[config.mk]
export PLATFORM = asap7
export DESIGN_NAME = pipeline4_flat
export DESIGN_NICKNAME = d
export VERILOG_FILES = /design/src/rtl/pipeline4_if.sv /design/src/rtl/pipeline4.sv /design/src/flat_wrapper.sv
export SDC_FILE = /design/constraint.sdc
export NUM_CORES = 1
export LEC_CHECK = 0
export ABC_CLOCK_PERIOD_IN_PS = 520
export BUFFER_PORTS_ARGS = -buffer_cell BUFx2_ASAP7_75t_R
export CAP_MARGIN = 30
export CORE_AREA = 0.5 0.5 11 11.2
export CORNER = TC
export DETAILED_ROUTE_END_ITERATION = 10
export DIE_AREA = 0 0 11.5 11.7
export GPL_TIMING_DRIVEN = 1
export PLACE_DENSITY = 0.76
export SLEW_MARGIN = 20
export SYNTH_ARGS = -nofsm -noshare
export SYNTH_HDL_FRONTEND = slang
export SYNTH_SLANG_ARGS = --single-unit
[constraint.sdc]
# times in ps, capacitances in fF
create_clock -name clk_in -period 520 [get_ports clk_in]
set_input_delay 52 -clock clk_in [delete_from_list [all_inputs] [get_ports clk_in]]
set_output_delay 52 -clock clk_in [all_outputs]
set_load 10 [all_outputs]
[src/rtl/pipeline4_if.sv]
// pipeline4_if: bundle of the memory/write-back stage signals.
//   slave  : the pipeline4 stage itself
//   master : the surrounding pipeline (execute, data memory, register file, fetch)
interface pipeline4_if #(
  parameter int DATA_WIDTH     = 16,
  parameter int MEM_WIDTH      = 16,
  parameter int REG_ADDR_WIDTH = 4,
  parameter int CTRL_WIDTH     = 6,
  parameter int PC_WIDTH       = 16
);
  // upstream (execute stage) side
  logic                      valid_in;
  logic [CTRL_WIDTH-1:0]     ctrl_in;
  logic [DATA_WIDTH-1:0]     data_in;
  logic [MEM_WIDTH-1:0]      addr_in;
  logic [REG_ADDR_WIDTH-1:0] reg_addr_in;
  logic                      pc_chg_in;
  logic [PC_WIDTH-1:0]       pc_in;
  logic                      stall;
  // data-memory port
  logic                      mem_req;
  logic                      mem_we;
  logic [MEM_WIDTH-1:0]      mem_addr;
  logic [DATA_WIDTH-1:0]     mem_wdata;
  logic [DATA_WIDTH-1:0]     mem_rdata;
  logic                      mem_ack;
  logic                      mem_err;
  // register-file write port
  logic                      wb_en;
  logic [REG_ADDR_WIDTH-1:0] wb_addr;
  logic [DATA_WIDTH-1:0]     wb_data;
  // fetch redirect
  logic                      pc_chg;
  logic [PC_WIDTH-1:0]       pc_out;

  modport slave (
    input  valid_in, ctrl_in, data_in, addr_in, reg_addr_in, pc_chg_in, pc_in,
           mem_rdata, mem_ack,
    output stall, mem_req, mem_we, mem_addr, mem_wdata, mem_err,
           wb_en, wb_addr, wb_data, pc_chg, pc_out
  );

  modport master (
    output valid_in, ctrl_in, data_in, addr_in, reg_addr_in, pc_chg_in, pc_in,
           mem_rdata, mem_ack,
    input  stall, mem_req, mem_we, mem_addr, mem_wdata, mem_err,
           wb_en, wb_addr, wb_data, pc_chg, pc_out
  );
endinterface

[src/rtl/pipeline4.sv]
// pipeline4: memory-access / write-back stage behind execute.
// LW/SW run a req/ack transaction and stall upstream until done; ALU ops and
// CALL write the register file one cycle after acceptance; PC redirects are
// forwarded to fetch as one-cycle pulses. All outputs are registered.
// Optional build macro PIPELINE4_MEM_TIMEOUT_EN: bounds the mem_ack wait to
// MEM_TIMEOUT cycles and raises a sticky mem_err on expiry.
module pipeline4 #(
  parameter int DATA_WIDTH     = 16,
  parameter int MEM_WIDTH      = 16,
  parameter int REG_ADDR_WIDTH = 4,
  parameter int CTRL_WIDTH     = 6,
  parameter int PC_WIDTH       = 16,
  parameter int MEM_TIMEOUT    = 15,
  // control-word encodings shared with the rest of the pipeline
  parameter logic [CTRL_WIDTH-1:0] OP_NOP  = 6'h00,
  parameter logic [CTRL_WIDTH-1:0] OP_LW   = 6'h20,
  parameter logic [CTRL_WIDTH-1:0] OP_SW   = 6'h21,
  parameter logic [CTRL_WIDTH-1:0] OP_JR   = 6'h30,
  parameter logic [CTRL_WIDTH-1:0] OP_JPC  = 6'h31,
  parameter logic [CTRL_WIDTH-1:0] OP_BRFL = 6'h32,
  parameter logic [CTRL_WIDTH-1:0] OP_CALL = 6'h33,
  parameter logic [CTRL_WIDTH-1:0] OP_RET  = 6'h34
) (
  input  logic        clk_in,
  input  logic        RST,
  pipeline4_if.slave  bus
);

  typedef enum logic [1:0] {IDLE, RD_WAIT, WR_WAIT, WB} state_t;
  state_t state;

  // Control-flow-only and NOP words never touch the register file; every
  // other non-memory word (ALU ops, CALL) writes back.
  logic no_wb;
  assign no_wb = (bus.ctrl_in == OP_JR)  || (bus.ctrl_in == OP_JPC) ||
                 (bus.ctrl_in == OP_BRFL) || (bus.ctrl_in == OP_RET) ||
                 (bus.ctrl_in == OP_NOP);

`ifdef PIPELINE4_MEM_TIMEOUT_EN
  localparam int TW = $clog2(MEM_TIMEOUT + 1);
  logic [TW-1:0] tmo_cnt;
  logic          tmo_hit;
  // The wait has lasted MEM_TIMEOUT request cycles once the count sits at
  // MEM_TIMEOUT-1 with still no ack.
  assign tmo_hit = (tmo_cnt == TW'(MEM_TIMEOUT - 1));
`else
  localparam int unused_mem_timeout = MEM_TIMEOUT;
`endif

  // Stage FSM: owns every registered output.
  always_ff @(posedge clk_in) begin
    if (RST) begin
      state         <= IDLE;
      bus.stall     <= 1'b0;
      bus.mem_req   <= 1'b0;
      bus.mem_we    <= 1'b0;
      bus.mem_addr  <= '0;
      bus.mem_wdata <= '0;
      bus.mem_err   <= 1'b0;
      bus.wb_en     <= 1'b0;
      bus.wb_addr   <= '0;
      bus.wb_data   <= '0;
      bus.pc_chg    <= 1'b0;
      bus.pc_out    <= '0;
`ifdef PIPELINE4_MEM_TIMEOUT_EN
      tmo_cnt       <= '0;
`endif
    end else begin
      // write-back and redirect are pulses unless re-asserted below
      bus.wb_en  <= 1'b0;
      bus.pc_chg <= 1'b0;
      case (state)
        IDLE: begin
          if (bus.valid_in) begin
            if (bus.pc_chg_in) begin
              bus.pc_chg <= 1'b1;
              bus.pc_out <= bus.pc_in;
            end
            if (bus.ctrl_in == OP_LW) begin
              state        <= RD_WAIT;
              bus.mem_req  <= 1'b1;
              bus.mem_we   <= 1'b0;
              bus.mem_addr <= bus.addr_in;
              bus.wb_addr  <= bus.reg_addr_in;
              bus.stall    <= 1'b1;
`ifdef PIPELINE4_MEM_TIMEOUT_EN
              tmo_cnt      <= '0;
`endif
            end else if (bus.ctrl_in == OP_SW) begin
              state         <= WR_WAIT;
              bus.mem_req   <= 1'b1;
              bus.mem_we    <= 1'b1;
              bus.mem_addr  <= bus.addr_in;
              bus.mem_wdata <= bus.data_in;
              bus.stall     <= 1'b1;
`ifdef PIPELINE4_MEM_TIMEOUT_EN
              tmo_cnt       <= '0;
`endif
            end else if (!no_wb) begin
              bus.wb_en   <= 1'b1;
              bus.wb_addr <= bus.reg_addr_in;
              bus.wb_data <= bus.data_in;
            end
          end
        end
        RD_WAIT: begin
          // load data lands in wb_data now so WB only has to release stall
          if (bus.mem_ack) begin
            bus.mem_req <= 1'b0;
            bus.wb_en   <= 1'b1;
            bus.wb_data <= bus.mem_rdata;
            state       <= WB;
          end
`ifdef PIPELINE4_MEM_TIMEOUT_EN
          else if (tmo_hit) begin
            bus.mem_req <= 1'b0;
            bus.mem_err <= 1'b1;
            bus.stall   <= 1'b0;
            state       <= IDLE;
          end else begin
            tmo_cnt <= tmo_cnt + 1'b1;
          end
`endif
        end
        WR_WAIT: begin
          if (bus.mem_ack) begin
            bus.mem_req <= 1'b0;
            bus.mem_we  <= 1'b0;
            bus.stall   <= 1'b0;
            state       <= IDLE;
          end
`ifdef PIPELINE4_MEM_TIMEOUT_EN
          else if (tmo_hit) begin
            bus.mem_req <= 1'b0;
            bus.mem_we  <= 1'b0;
            bus.mem_err <= 1'b1;
            bus.stall   <= 1'b0;
            state       <= IDLE;
          end else begin
            tmo_cnt <= tmo_cnt + 1'b1;
          end
`endif
        end
        WB: begin
          bus.stall <= 1'b0;
          state     <= IDLE;
        end
        default: state <= IDLE;
      endcase
    end
  end

endmodule

[src/flat_wrapper.sv]
// flat-port wrapper written by rule: the top's interface ports become plain ports
module pipeline4_flat 
#(
  parameter int DATA_WIDTH     = 16,
  parameter int MEM_WIDTH      = 16,
  parameter int REG_ADDR_WIDTH = 4,
  parameter int CTRL_WIDTH     = 6,
  parameter int PC_WIDTH       = 16,
  parameter int MEM_TIMEOUT    = 15,
                                                                
  parameter logic [CTRL_WIDTH-1:0] OP_NOP  = 6'h00,
  parameter logic [CTRL_WIDTH-1:0] OP_LW   = 6'h20,
  parameter logic [CTRL_WIDTH-1:0] OP_SW   = 6'h21,
  parameter logic [CTRL_WIDTH-1:0] OP_JR   = 6'h30,
  parameter logic [CTRL_WIDTH-1:0] OP_JPC  = 6'h31,
  parameter logic [CTRL_WIDTH-1:0] OP_BRFL = 6'h32,
  parameter logic [CTRL_WIDTH-1:0] OP_CALL = 6'h33,
  parameter logic [CTRL_WIDTH-1:0] OP_RET  = 6'h34
)
  (clk_in, RST, bus_valid_in, bus_ctrl_in, bus_data_in, bus_addr_in, bus_reg_addr_in, bus_pc_chg_in, bus_pc_in, bus_mem_rdata, bus_mem_ack, bus_stall, bus_mem_req, bus_mem_we, bus_mem_addr, bus_mem_wdata, bus_mem_err, bus_wb_en, bus_wb_addr, bus_wb_data, bus_pc_chg, bus_pc_out);
  pipeline4_if #(.DATA_WIDTH(DATA_WIDTH), .MEM_WIDTH(MEM_WIDTH), .REG_ADDR_WIDTH(REG_ADDR_WIDTH), .CTRL_WIDTH(CTRL_WIDTH), .PC_WIDTH(PC_WIDTH)) bus_i ();
  input  logic clk_in;
  input  logic RST;
  input wire logic [$bits(bus_i.valid_in)-1:0] bus_valid_in;
  input wire logic [$bits(bus_i.ctrl_in)-1:0] bus_ctrl_in;
  input wire logic [$bits(bus_i.data_in)-1:0] bus_data_in;
  input wire logic [$bits(bus_i.addr_in)-1:0] bus_addr_in;
  input wire logic [$bits(bus_i.reg_addr_in)-1:0] bus_reg_addr_in;
  input wire logic [$bits(bus_i.pc_chg_in)-1:0] bus_pc_chg_in;
  input wire logic [$bits(bus_i.pc_in)-1:0] bus_pc_in;
  input wire logic [$bits(bus_i.mem_rdata)-1:0] bus_mem_rdata;
  input wire logic [$bits(bus_i.mem_ack)-1:0] bus_mem_ack;
  output wire logic [$bits(bus_i.stall)-1:0] bus_stall;
  output wire logic [$bits(bus_i.mem_req)-1:0] bus_mem_req;
  output wire logic [$bits(bus_i.mem_we)-1:0] bus_mem_we;
  output wire logic [$bits(bus_i.mem_addr)-1:0] bus_mem_addr;
  output wire logic [$bits(bus_i.mem_wdata)-1:0] bus_mem_wdata;
  output wire logic [$bits(bus_i.mem_err)-1:0] bus_mem_err;
  output wire logic [$bits(bus_i.wb_en)-1:0] bus_wb_en;
  output wire logic [$bits(bus_i.wb_addr)-1:0] bus_wb_addr;
  output wire logic [$bits(bus_i.wb_data)-1:0] bus_wb_data;
  output wire logic [$bits(bus_i.pc_chg)-1:0] bus_pc_chg;
  output wire logic [$bits(bus_i.pc_out)-1:0] bus_pc_out;
  assign bus_i.valid_in = bus_valid_in;
  assign bus_i.ctrl_in = bus_ctrl_in;
  assign bus_i.data_in = bus_data_in;
  assign bus_i.addr_in = bus_addr_in;
  assign bus_i.reg_addr_in = bus_reg_addr_in;
  assign bus_i.pc_chg_in = bus_pc_chg_in;
  assign bus_i.pc_in = bus_pc_in;
  assign bus_i.mem_rdata = bus_mem_rdata;
  assign bus_i.mem_ack = bus_mem_ack;
  assign bus_stall = bus_i.stall;
  assign bus_mem_req = bus_i.mem_req;
  assign bus_mem_we = bus_i.mem_we;
  assign bus_mem_addr = bus_i.mem_addr;
  assign bus_mem_wdata = bus_i.mem_wdata;
  assign bus_mem_err = bus_i.mem_err;
  assign bus_wb_en = bus_i.wb_en;
  assign bus_wb_addr = bus_i.wb_addr;
  assign bus_wb_data = bus_i.wb_data;
  assign bus_pc_chg = bus_i.pc_chg;
  assign bus_pc_out = bus_i.pc_out;
  pipeline4 #(.DATA_WIDTH(DATA_WIDTH), .MEM_WIDTH(MEM_WIDTH), .REG_ADDR_WIDTH(REG_ADDR_WIDTH), .CTRL_WIDTH(CTRL_WIDTH), .PC_WIDTH(PC_WIDTH), .MEM_TIMEOUT(MEM_TIMEOUT), .OP_NOP(OP_NOP), .OP_LW(OP_LW), .OP_SW(OP_SW), .OP_JR(OP_JR), .OP_JPC(OP_JPC), .OP_BRFL(OP_BRFL), .OP_CALL(OP_CALL), .OP_RET(OP_RET)) u_core (.clk_in(clk_in), .RST(RST), .bus(bus_i));
endmodule
# == Yosys cells after proc, flatten, opt, wreduce, memory -nomap -nowiden ==
# Index checks and enable logic that the tools add are counted.
# totals
regBits,75
latchBits,0
ram_bits,0
rom_bits,0
inputBits,79
output_inout_bits,74
wordCells,88
memories,0
# op_classes
addsub,0
mul,0
n_div,0
n_lt_le_gt_ge,0
n_eq_ne,19
shift,0
mux,33
n_bitwise,3
reduce_logical,22
# op_table
operator,n
2-to-1 mux 16 bit,7
equality test 6 bit (second input constant),6
one-hot mux 16 bit (2 select lines),1
AND reduction 4 bit,6
inequality test 2 bit (second input constant),7
2-to-1 mux 1 bit,12
2-to-1 mux 4 bit,3
2-to-1 mux 2 bit,5
one-hot mux 2 bit (4 select lines),1
nonzero test 2 bit,4
logical NOT 6 bit,1
one-hot mux 1 bit (2 select lines),3
AND reduction 3 bit,2
AND reduction 6 bit,1
equality test 2 bit (second input constant),2
logical OR 1 bit,4
inequality test 2 x 1 -> 1 bit (second input constant),2
inequality test 3 x 1 -> 1 bit (second input constant),1
NOT 1 bit,3
one-hot mux 1 bit (3 select lines),1
nonzero test 3 bit,1
OR reduction 3 bit,1
equality test 2 x 1 -> 1 bit (second input constant),1
logical NOT 2 bit,1
OR reduction 2 bit,1

# == Logic depth before layout (Yosys ltp) ==
# Gate-level depths: netlist of the first run.
# logic_depth
depth_word,10
depth_mapped,8
mapped_depth_nobuf,4

# == Least setup slack after synthesis of the first run ==
# No wires, ideal clock.
# synth_path
path_type,reg-to-reg
from,reg u_core.state[1]
to,reg u_core.bus.mem_wdata[10] (netlist name)
setup_ps,20.1
arrival_time_ps,236.7
required_ps,499.9
slack_ps,263.2
stages_incl_launch_ff,8
path_buffers,3
period_less_slack_ps,256.8
path_cell_list,DFFHQNx1 > BUFx3 > NAND3x1 > OR5x1 > BUFx2 > BUFx4f > NAND2x1 > OA211x2
# synth_via
elab_chain_len,2
# synth_rtl
item,line_no,text
from (decl),pipeline4.sv:30,state_t state;
from (signal assigned),pipeline4.sv:53,state <= IDLE;
from (signal assigned),pipeline4.sv:80,state <= RD_WAIT;
from (signal assigned),pipeline4.sv:90,state <= WR_WAIT;
logical NOT 2 bit,pipeline4.sv:72,case (state)
AND reduction 4 bit (no line),-,
# No other way between the ends.
# A chain may end at the register's enable or synchronous reset.

# == Worst setup path in the final report of the first run ==
# layout_path
from,reg u_core.state[0]
to,reg u_core.bus.wb_data[3] (netlist name)
# layout_via
elab_chain_len,3
word_cells_on_any_way,10
cone_classes,eq/ne (6); mux (1); reduce/logical (3)
# layout_rtl
item,line_no
equality test 2 x 1 -> 1 bit or logical NOT 2 bit (tied branches),pipeline4.sv:72
inequality test 2 bit (no line) or nonzero test 2 bit (tied branches),-
AND reduction 6 bit (no line),-
# Parallel ways exist; a longest one is shown, timed or not.

==> impl_metrics.env, run 1 <==
export IMPL_status="complete, no violations"
export IMPL_cp_arrival_ps=410
export IMPL_routedWlPerCell_um=1.78
export IMPL_route_m4_wl_um=148
export IMPL_fmax_ghz=2.83
export IMPL_die_x_um=11.5
export IMPL_hold_ws_ps=7.07
export IMPL_cts_buffers=9
export IMPL_hold_viol_final=0
export IMPL_start_util_pct=47.7
export IMPL_rsz0062_at_grt="no"
export IMPL_min_period_ps=354
export IMPL_crit_required_ps=576
export IMPL_grt_pass1_vias=3966
export IMPL_synthArstFlopShare_pct=0
export IMPL_syn_to_final_growth_pct=22.7
export IMPL_worstPathMaxFanout=17
export IMPL_wl_m2_um=427
export IMPL_power_leakage_nw=57.8
export IMPL_avgSynthCellArea_um2=0.130
export IMPL_clock_root_buffer="BUFx2"
export IMPL_slew_headroom_pct=31.1
export IMPL_ctsResizeCount=0
export IMPL_crit_path_end="u_core.bus.wb_data[3]"
export IMPL_fin_tns_setup_ps=0
export IMPL_clk_pin_slew_worst_paths_ps=37
export IMPL_cp_top_family="compound AO/OA/AOI/OAI gates"
export IMPL_cpMaxStageDelayCell="AO32x1"
export IMPL_placed_area_um2=62.9
export IMPL_cts_buffer_depth=2
export IMPL_fin_crit_sh_pct=68.0
export IMPL_grt_ovfl_total=0
export IMPL_grtUsageTotal_pct=10.1
export IMPL_cp_depth=4
export IMPL_cts_tree="done"
export IMPL_ant_nets=0
export IMPL_final_nets=615
export IMPL_synth_ff_type="DFFHQNx1"
export IMPL_route_detailed_drc=0
export IMPL_reg2reg_from="u_core.state[0]"
export IMPL_drv_slew=0
export IMPL_layout_drive_gt1_share_pct=46.2
export IMPL_die_area_um2=135
export IMPL_ir_worst_vdd_mv=2.30
export IMPL_grt_max_degree=37
export IMPL_syn_inst=403
export IMPL_end_kind="flip-flop"
export IMPL_holdCritPathClass="in2reg"
export IMPL_max_stage_delay_ps=110
export IMPL_clk_latency_ps=65
export IMPL_worstMarginPinSlew_ps=221
export IMPL_drt_wl_total_mm=1.10
export IMPL_worstSetupPathType="reg2reg"
export IMPL_r2r_slack_ps=166
export IMPL_portBuffers=151
export IMPL_grt_first_pass_wirelength_mm=1.77
export IMPL_dp_hpwl_um=809
export IMPL_synth_area_um2=52.3
export IMPL_core_um2=110
export IMPL_top_layer_used="M5"
export IMPL_ff2ff_path_depth=4
export IMPL_drt_iter0_markers=97
export IMPL_post_place_cells=603
export IMPL_max_cap_violations=0
export IMPL_cp_num_buf_inv=1
export IMPL_rows=39
export IMPL_finalSetupViolCount=0
export IMPL_power_total_mw=0.366
export IMPL_synthDistinctLibCells=32
export IMPL_design_area_um2=64.2
export IMPL_viasPerCell=6.79
export IMPL_cts_hold_buf=0
export IMPL_cp_start_kind="flip-flop"
export IMPL_dr_pass1_iters=2
export IMPL_die_h_um=11.7
export IMPL_crit_start="u_core.state[0]"
export IMPL_n_antenna_cell=0
export IMPL_synthesis_nets=482
export IMPL_ys_warn_count=1
export IMPL_place_gp_congestion=0.575
export IMPL_vias=4204
export IMPL_cp_cell_sequence="INVx1 -> AND2x2 -> AO32x1 -> AOI221x1"
export IMPL_postCtsSetupBuffers=0
export IMPL_yosysSeqAreaShare_pct=41.8
export IMPL_htreeDepth=3
export IMPL_io_pins=153
export IMPL_clock_skew_final_ps=4.93
export IMPL_ys_seq_elements=75
export IMPL_r2r_end="u_core.bus.wb_data[3]"
export IMPL_wl_m3_um=483
export IMPL_power_density_mw_per_mm2=5700
export IMPL_cts_sinks=75
export IMPL_final_cell_count_no_fill=619
registers in the layout (all words and copies together) (netlist names):
| register | cells |
|---|---|
| u_core.bus.wb_addr | 4 |
| u_core.bus.wb_data | 16 |
| u_core.bus.pc_chg | 1 |
| u_core.bus.stall | 1 |
| u_core.bus.mem_we | 1 |
| u_core.state | 2 |
| u_core.bus.pc_out | 16 |
| u_core.bus.mem_req | 1 |
| u_core.bus.wb_en | 1 |
| u_core.bus.mem_wdata | 16 |
| u_core.bus.mem_addr | 16 |
placed cells by master (no fill, tap or decap), types with 2 or more instances in the layout:
cell	count
OR3x1	21
AND5x1	2
AOI21x1	2
NAND2x1	35
OA211x2	53
OR4x1	7
OAI21x1	19
INVx1	80
OR5x1	2
OA21x2	2
BUFx6f	2
NOR3x1	2
AO32x1	2
BUFx3	3
AOI221x1	17
BUFx2	161
INVx3	3
AND3x1	3
DFFHQNx1	75
AND2x2	18
AO21x1	19
worst reg2reg max path: stages (launching register included):
cell and delay, ps:
DFFHQNx1 92, INVx1 26, AND2x2 63, AO32x1 111, AOI221x1 53
stage by stage:
stage	util (%)	setup slack [ps]
after floorplan	-	263
after global placement	57.0	168
after detailed placement	57.3	176
after CTS	58.5	168
after global routing	58.5	149
final	58.5	166
worst min-delay path by stage:
stage,end,slack (ps),from,cells after the start
2_1_floorplan,u_core.bus.stall,51,u_core.bus.stall,1
3_3_place_gp,u_core.bus.stall,54,u_core.bus.stall,1
3_5_place_dp,u_core.bus.stall,54,u_core.bus.stall,1
4_1_cts,u_core.bus.mem_req,5,bus_mem_ack,2
5_1_grt,u_core.bus.pc_out[4],4,bus_pc_in[4],2
6_report,u_core.bus.mem_req,7,bus_mem_ack,2
power breakdown:
group | internal (mW) | switching [mW]
Combinational | 0.0307 | 0.0561
Sequential | 0.180 | 0.00369
Clock | 0.0322 | 0.0635
Total | 0.243 | 0.123
cells in the mapped netlist, types with 2 or more instances:
master    instances  area share, %
BUFx2            23            3.2
OR3x1            21            3.5
AND5x1            2           0.45
NOR3x1            2           0.61
AOI221x1         17            6.6
INVx1            80            6.7
OA21x2            2           0.39
OR4x1             7            1.4
DFFHQNx1         75             42
OA211x2          53             12
AOI21x1           2           0.45
OR5x1             2           0.45
BUFx12f           2            1.0
NAND2x1          35            5.9
BUFx3             3           0.50
AND3x1            3           0.50
AO32x1            2           0.45
AO21x1           19            3.2
BUFx6f            5            1.4
OAI21x1          19            4.2
AND2x2           18            3.0
routing by layer:
layer,GRT usage (%),up-vias
M7,0,-
M6,0,0
M5,2.94,0
M4,5.65,76
M3,18.1,312
M2,23.1,2191
M1,-,1625
area by class of cell:
| cell class | instances | area [µm²] |
|---|---|---|
| sequential | 75 | 21.9 |
| tap | 78 | 2.27 |
| inverter | 81 | 3.56 |
| clock buffer | 11 | 0.933 |
| multi-input combinational | 212 | 23.5 |
| tie | 1 | 0.0437 |
| timing repair buffer | 156 | 11.6 |
| clock inverter | 5 | 0.437 |
| fill | 618 | 45.5 |
cell families after synthesis:
logic type      count (synthesis)  synth area share [%]
compound gates                115                  27.5
buf+inv                       115                  13.1
simple gates                   95                  17.0
flops                          75                  41.8
xor+xnor                        1                 0.306
fa+ha+maj                       1                 0.251
other cells                     1                0.0836
(Power assumes the default switching activity.)
==> run 2, diff against run 1 <==
ABC_AREA = 1   (was default)
ABC_CLOCK_PERIOD_IN_PS = 330   (was 520)
CORE_AREA = 0.5 0.5 11.1 11.3   (was 0.5 0.5 11 11.2)
DIE_AREA = 0 0 11.6 11.8   (was 0 0 11.5 11.7)
clock period = 330 ps   (was 520 ps; I/O delays follow)
==> impl_metrics.env, run 2 <==
export IMPL_core_um2=111
export IMPL_power_leakage_nw=64.6
export IMPL_cp_arrival_ps=341
export IMPL_synth_most_common_cell="INVx1"
export IMPL_pwr_share_seq_pct=45.9
export IMPL_comb_power_share_pct=27.5
export IMPL_crit_required_ps=379
export IMPL_clock_root_buffer="BUFx2"
export IMPL_holdCritPathClass="in2reg"
export IMPL_final_nets=772
export IMPL_post_route_util_pct=66.6
export IMPL_final_cell_count_no_fill=775
export IMPL_grt_pass1_vias=4292
export IMPL_cts_tree="done"
export IMPL_vias=4295
export IMPL_power_density_mw_per_mm2=8660
export IMPL_cts_buffers=9
export IMPL_switching_share_pct=32.7
export IMPL_cp_start_kind="flip-flop"
export IMPL_synth_ff_type="DFFHQNx1"
export IMPL_drv_slew=0
export IMPL_min_period_ps=292
export IMPL_routedWlPerCell_um=1.35
export IMPL_synthesis_nets=535
export IMPL_rsz0062_at_grt="no"
export IMPL_clock_power_share_pct=26.5
export IMPL_worstMarginPinSlew_ps=125
export IMPL_setup_ws_ps=37.8
export IMPL_synth_area_leader_cell="DFFHQNx1"
export IMPL_layout_drive_gt1_share_pct=44.6
export IMPL_ant_nets=0
export IMPL_die_area_um2=137
export IMPL_dp_slack_ps=39.5
export IMPL_most_common_layout_cells="252 x BUFx2, 118 x INVx1, 75 x DFFHQNx1, 55 x OAI21x1, 48 x NOR2x1"
export IMPL_cts_buffer_depth=2
export IMPL_grt_ovfl_total=0
export IMPL_viasPerCell=5.54
export IMPL_fmax_ghz=3.42
export IMPL_drt_iter0_markers=66
export IMPL_dr_pass1_iters=3
export IMPL_synthArstFlopShare_pct=0
export IMPL_clk_pin_slew_worst_paths_ps=38
export IMPL_dp_hpwl_um=749
export IMPL_n_antenna_cell=0
export IMPL_synthDistinctLibCells=20
export IMPL_portBuffers=151
export IMPL_post_place_cells=669
export IMPL_rows=39
export IMPL_worstSetupPathType="reg2reg"
export IMPL_hold_viol_final=0
export IMPL_final_common_cell="BUFx2"
export IMPL_wl_m3_um=503
export IMPL_switching_power_mw=0.209
export IMPL_place_gp_congestion=0.546
export IMPL_worstPathMaxFanout=33
export IMPL_start_util_pct=48.2
export IMPL_die_x_um=11.6
export IMPL_route_detailed_drc=0
export IMPL_syn_inst=456
export IMPL_fin_crit_sh_pct=88.6
export IMPL_cts_sinks=75
export IMPL_ys_warn_count=1
export IMPL_clock_skew_final_ps=4.63
export IMPL_yosysSeqAreaShare_pct=41.0
export IMPL_synth_area_um2=53.4
export IMPL_drt_wl_total_mm=1.05
export IMPL_grtUsageTotal_pct=9.71
export IMPL_finalSetupViolCount=0
export IMPL_wl_m2_um=394
export IMPL_synth_top_cells_by_count="119 x INVx1, 75 x DFFHQNx1, 55 x OAI21x1"
export IMPL_power_internal_mw=0.431
export IMPL_io_pins=153
export IMPL_end_kind="flip-flop"
export IMPL_die_h_um=11.8
export IMPL_route_m4_wl_um=100
export IMPL_postCtsSetupBuffers=0
export IMPL_max_cap_violations=0
export IMPL_synth_area_top_cells="DFFHQNx1 41%, OAI21x1 12%, INVx1 9.7%"
export IMPL_syn_to_final_growth_pct=38.3
export IMPL_synth_top_area_share_pct=41.0
export IMPL_power_total_mw=0.639
export IMPL_ctsResizeCount=0
export IMPL_fin_tns_setup_ps=0
export IMPL_ir_worst_vdd_mv=5.28
export IMPL_htreeDepth=3
export IMPL_status="complete, no violations"
export IMPL_grt_first_pass_wirelength_mm=1.76
export IMPL_slew_headroom_pct=60.9
export IMPL_avgSynthCellArea_um2=0.117
export IMPL_clk_latency_ps=63
export IMPL_fill_cells=566
export IMPL_ys_seq_elements=75
export IMPL_grt_max_degree=34
[run 2: final cells by class]
| cell class | count | area (µm²) | area share [%] |
|---|---|---|---|
| clock buffers | 12 | 1.37 | 1.86 |
| clock inverters | 3 | 0.219 | 0.296 |
| inverters | 119 | 5.23 | 7.09 |
| multi-input cells | 236 | 24.1 | 32.7 |
| flip-flops and latches | 75 | 21.9 | 29.6 |
| well taps | 78 | 2.27 | 3.08 |
| tie cells | 1 | 0.0437 | 0.0592 |
| repair buffers | 251 | 18.7 | 25.3 |
[run 2: cells by family after synthesis]
kind of cell / after synthesis / share of synthesized area [%]
AO/OA/AOI/OAI: 132 / 27.8
buffers and inverters: 144 / 13.8
flip-flops: 75 / 41.0
other: 1 / 0.0819
AND/OR/NAND/NOR: 104 / 17.4
[run 2: timing repair]
action,4_1_cts,5_1_grt
endpoints found under the hold margin,56,18
hold buffers,73,18
setup endpoints to repair,0,0
[run 2: stage by stage]
stage               hold WS (ps)  cell area, µm²
floorplan                   37.6            53.4
global placement            52.8            65.7
detailed placement          53.3            65.7
CTS                       0.0653            72.6
global route                3.66            73.9
finish                      10.3            73.9
[run 2: worst paths after layout]
path                                               from  depth (start not counted)                 endpoint  slack (ps)
worst max-delay path                    u_core.state[0]                          6  u_core.bus.mem_addr[15]          38
worst min-delay path                      bus_pc_in[10]                          3    u_core.bus.pc_out[10]          10
worst max register to register          u_core.state[0]                          6  u_core.bus.mem_addr[15]          38
worst min register to register  u_core.bus.mem_addr[11]                          1  u_core.bus.mem_addr[11]          51
[run 2: power groups by stage]
stage	registers, mW	clock network (mW)	logic (mW)
global route	0.294	0.181	0.183
global placement	0.305	0	0.157
finish	0.294	0.170	0.176
floorplan	0.304	0	0.121
CTS	0.294	0.172	0.173
detailed placement	0.306	0	0.158
[run 2: critical path: stages, from the launching register on]
cell and delay (ps):
DFFHQNx1 76, NAND2x2 27, NOR2x1 30, NAND2x2 26, BUFx3 60, OAI21x1 24
AOI21x1 17
[run 2: routing by layer]
metal  vias up  part of all wire (%)  global-route usage [%]
M1        1854                     -                       -
M2        2119                    38                    20.6
M3         242                    48                    19.7
M4          80                   9.5                    3.55
M5           0                   4.9                    3.76
M6           0                     0                       0
M7           -                     0                       0
==> run 3, diff against run 2 <==
CORE_AREA = 0.5 0.5 11 11.2   (was 0.5 0.5 11.1 11.3)
DIE_AREA = 0 0 11.5 11.7   (was 0 0 11.6 11.8)
PLACE_DENSITY = 0.77   (was 0.76)
==> impl_metrics.env, run 3 (same netlist as run 2, synthesis figures left out) <==
export IMPL_slew_headroom_pct=63.1
export IMPL_final_common_cell="BUFx2"
export IMPL_r2r_slack_ps=40
export IMPL_drt_iter0_markers=51
export IMPL_dr_pass1_iters=3
export IMPL_ir_worst_vdd_mv=4.18
export IMPL_whs_endpoint="u_core.bus.pc_out[14]"
export IMPL_min_period_ps=290
export IMPL_grt_max_degree=34
export IMPL_switching_share_pct=32.4
export IMPL_grtUsageTotal_pct=10.2
export IMPL_cp_start_kind="flip-flop"
export IMPL_core_um2=110
export IMPL_switching_power_mw=0.211
export IMPL_finalSetupViolCount=0
export IMPL_hp_start="bus_pc_in[14]"
export IMPL_clock_root_buffer="BUFx2"
export IMPL_clk_latency_ps=64
export IMPL_power_internal_mw=0.440
export IMPL_cts_buffers=9
export IMPL_clk_pin_slew_worst_paths_ps=37
export IMPL_viasPerCell=5.60
export IMPL_worstPathMaxFanout=33
export IMPL_worstSetupPathType="reg2reg"
export IMPL_die_x_um=11.5
export IMPL_n_antenna_cell=0
export IMPL_portBuffers=151
export IMPL_r2r_end="u_core.bus.pc_out[1]"
export IMPL_setup_ws_ps=40.4
export IMPL_ctsResizeCount=0
export IMPL_final_nets=772
export IMPL_fill_cells=565
export IMPL_ff2ff_path_depth=5
export IMPL_die_area_um2=135
export IMPL_power_density_mw_per_mm2=8800
export IMPL_pwr_share_seq_pct=45.1
export IMPL_power_leakage_nw=64.7
export IMPL_cts_tree="done"
export IMPL_postCtsSetupBuffers=0
export IMPL_routedWlPerCell_um=1.39
export IMPL_hold_depth=3
export IMPL_start_util_pct=48.7
export IMPL_htreeDepth=3
export IMPL_cts_buffer_depth=2
export IMPL_drt_wl_total_mm=1.08
export IMPL_holdCritPathClass="in2reg"
export IMPL_die_h_um=11.7
export IMPL_clock_skew_final_ps=5.84
export IMPL_crit_start="u_core.state[1]"
export IMPL_rsz0062_at_grt="no"
export IMPL_crit_required_ps=380
export IMPL_grt_pass1_vias=4331
export IMPL_ant_nets=0
export IMPL_io_pins=153
export IMPL_reg2reg_from="u_core.state[1]"
export IMPL_drv_slew=0
export IMPL_route_detailed_drc=0
export IMPL_syn_to_final_growth_pct=38.6
export IMPL_most_common_layout_cells="252 x BUFx2, 118 x INVx1, 75 x DFFHQNx1, 55 x OAI21x1, 48 x NOR2x1"
export IMPL_grt_first_pass_wirelength_mm=1.82
export IMPL_rows=39
export IMPL_end_kind="flip-flop"
export IMPL_cp_arrival_ps=340
export IMPL_place_gp_congestion=0.537
export IMPL_fmax_ghz=3.45
export IMPL_clock_power_share_pct=27.8
export IMPL_fin_tns_setup_ps=0
export IMPL_dp_slack_ps=49.9
export IMPL_cts_sinks=75
export IMPL_comb_power_share_pct=27.1
export IMPL_vias=4344
export IMPL_worstMarginPinSlew_ps=118
export IMPL_grt_ovfl_total=0
export IMPL_status="complete, no violations"
export IMPL_fin_crit_sh_pct=87.7
export IMPL_max_cap_violations=0
export IMPL_hold_viol_final=0
export IMPL_layout_drive_gt1_share_pct=44.7
export IMPL_dp_hpwl_um=766
run 3: cell count changes in the layout (fill, tap and decap cells not counted):
cell,change
BUFx4f,+2
INVx3,-1
run 3: layout make-up:
type / count / area (µm²) / area share (%)
clock inverters: 2 / 0.146 / 0.197
repair buffers: 251 / 18.7 / 25.3
tie cells: 1 / 0.0437 / 0.0591
clock buffers: 14 / 1.60 / 2.17
inverters: 119 / 5.23 / 7.07
well taps: 78 / 2.27 / 3.07
flip-flops and latches: 75 / 21.9 / 29.5
multi-input cells: 236 / 24.1 / 32.6
run 3: power by group through the flow:
stage | Combinational [mW] | Sequential (mW) | Clock (mW)
after floorplan | 0.121 | 0.304 | 0
after global placement | 0.157 | 0.306 | 0
after detailed placement | 0.158 | 0.306 | 0
after CTS | 0.174 | 0.294 | 0.183
after global routing | 0.183 | 0.295 | 0.191
final | 0.177 | 0.294 | 0.181
run 3: metrics by stage:
step | hold WS, ps | cell area, µm² | std cells | utilization [%] | power (mW)
finish | 11.7 | 74.0 | 776 | 67.5 | 0.651
global route | 2.96 | 74.0 | 776 | 67.5 | 0.669
CTS | 0.0505 | 73.2 | 765 | 66.7 | 0.651
detailed placement | 53.1 | 65.7 | 669 | 59.8 | 0.464
global placement | 52.5 | 65.7 | 669 | 59.8 | 0.463
floorplan | 37.6 | 53.4 | 456 | - | 0.425
run 3: worst max path at each step:
| stage | to | slack, ps | cells past startpoint |
|---|---|---|---|
| floorplan | u_core.bus.wb_data[0] | 75 | 9 |
| global placement | u_core.bus.wb_data[9] | 55 | 8 |
| detailed placement | u_core.bus.wb_data[10] | 50 | 8 |
| CTS | u_core.bus.wb_data[2] | 48 | 8 |
| global route | u_core.bus.wb_data[12] | 30 | 8 |
| finish | u_core.bus.pc_out[1] | 40 | 5 |
run 3: per-layer routing:
layer	track usage (%)	vias to the layer above	wire [µm]
M2	20.8	2138	383
M6	0	0	0
M7	0	-	0
M3	21.1	265	539
M5	4.42	0	57
M1	-	1855	-
M4	3.53	86	101
run 3: critical path, cell delays in order (launching register included):
cell and delay, ps:
DFFHQNx1 84, NAND2x2 33, NOR2x1 32, NAND2x1 18, BUFx3 50, OA211x2 45
run 3: timing repair:
| item | 4_1_cts | 5_1_grt |
|---|---|---|
| hold buffers | 80 | 11 |
| endpoints found under the setup margin | 0 | 0 |
| endpoints found under the hold margin | 56 | 11 |
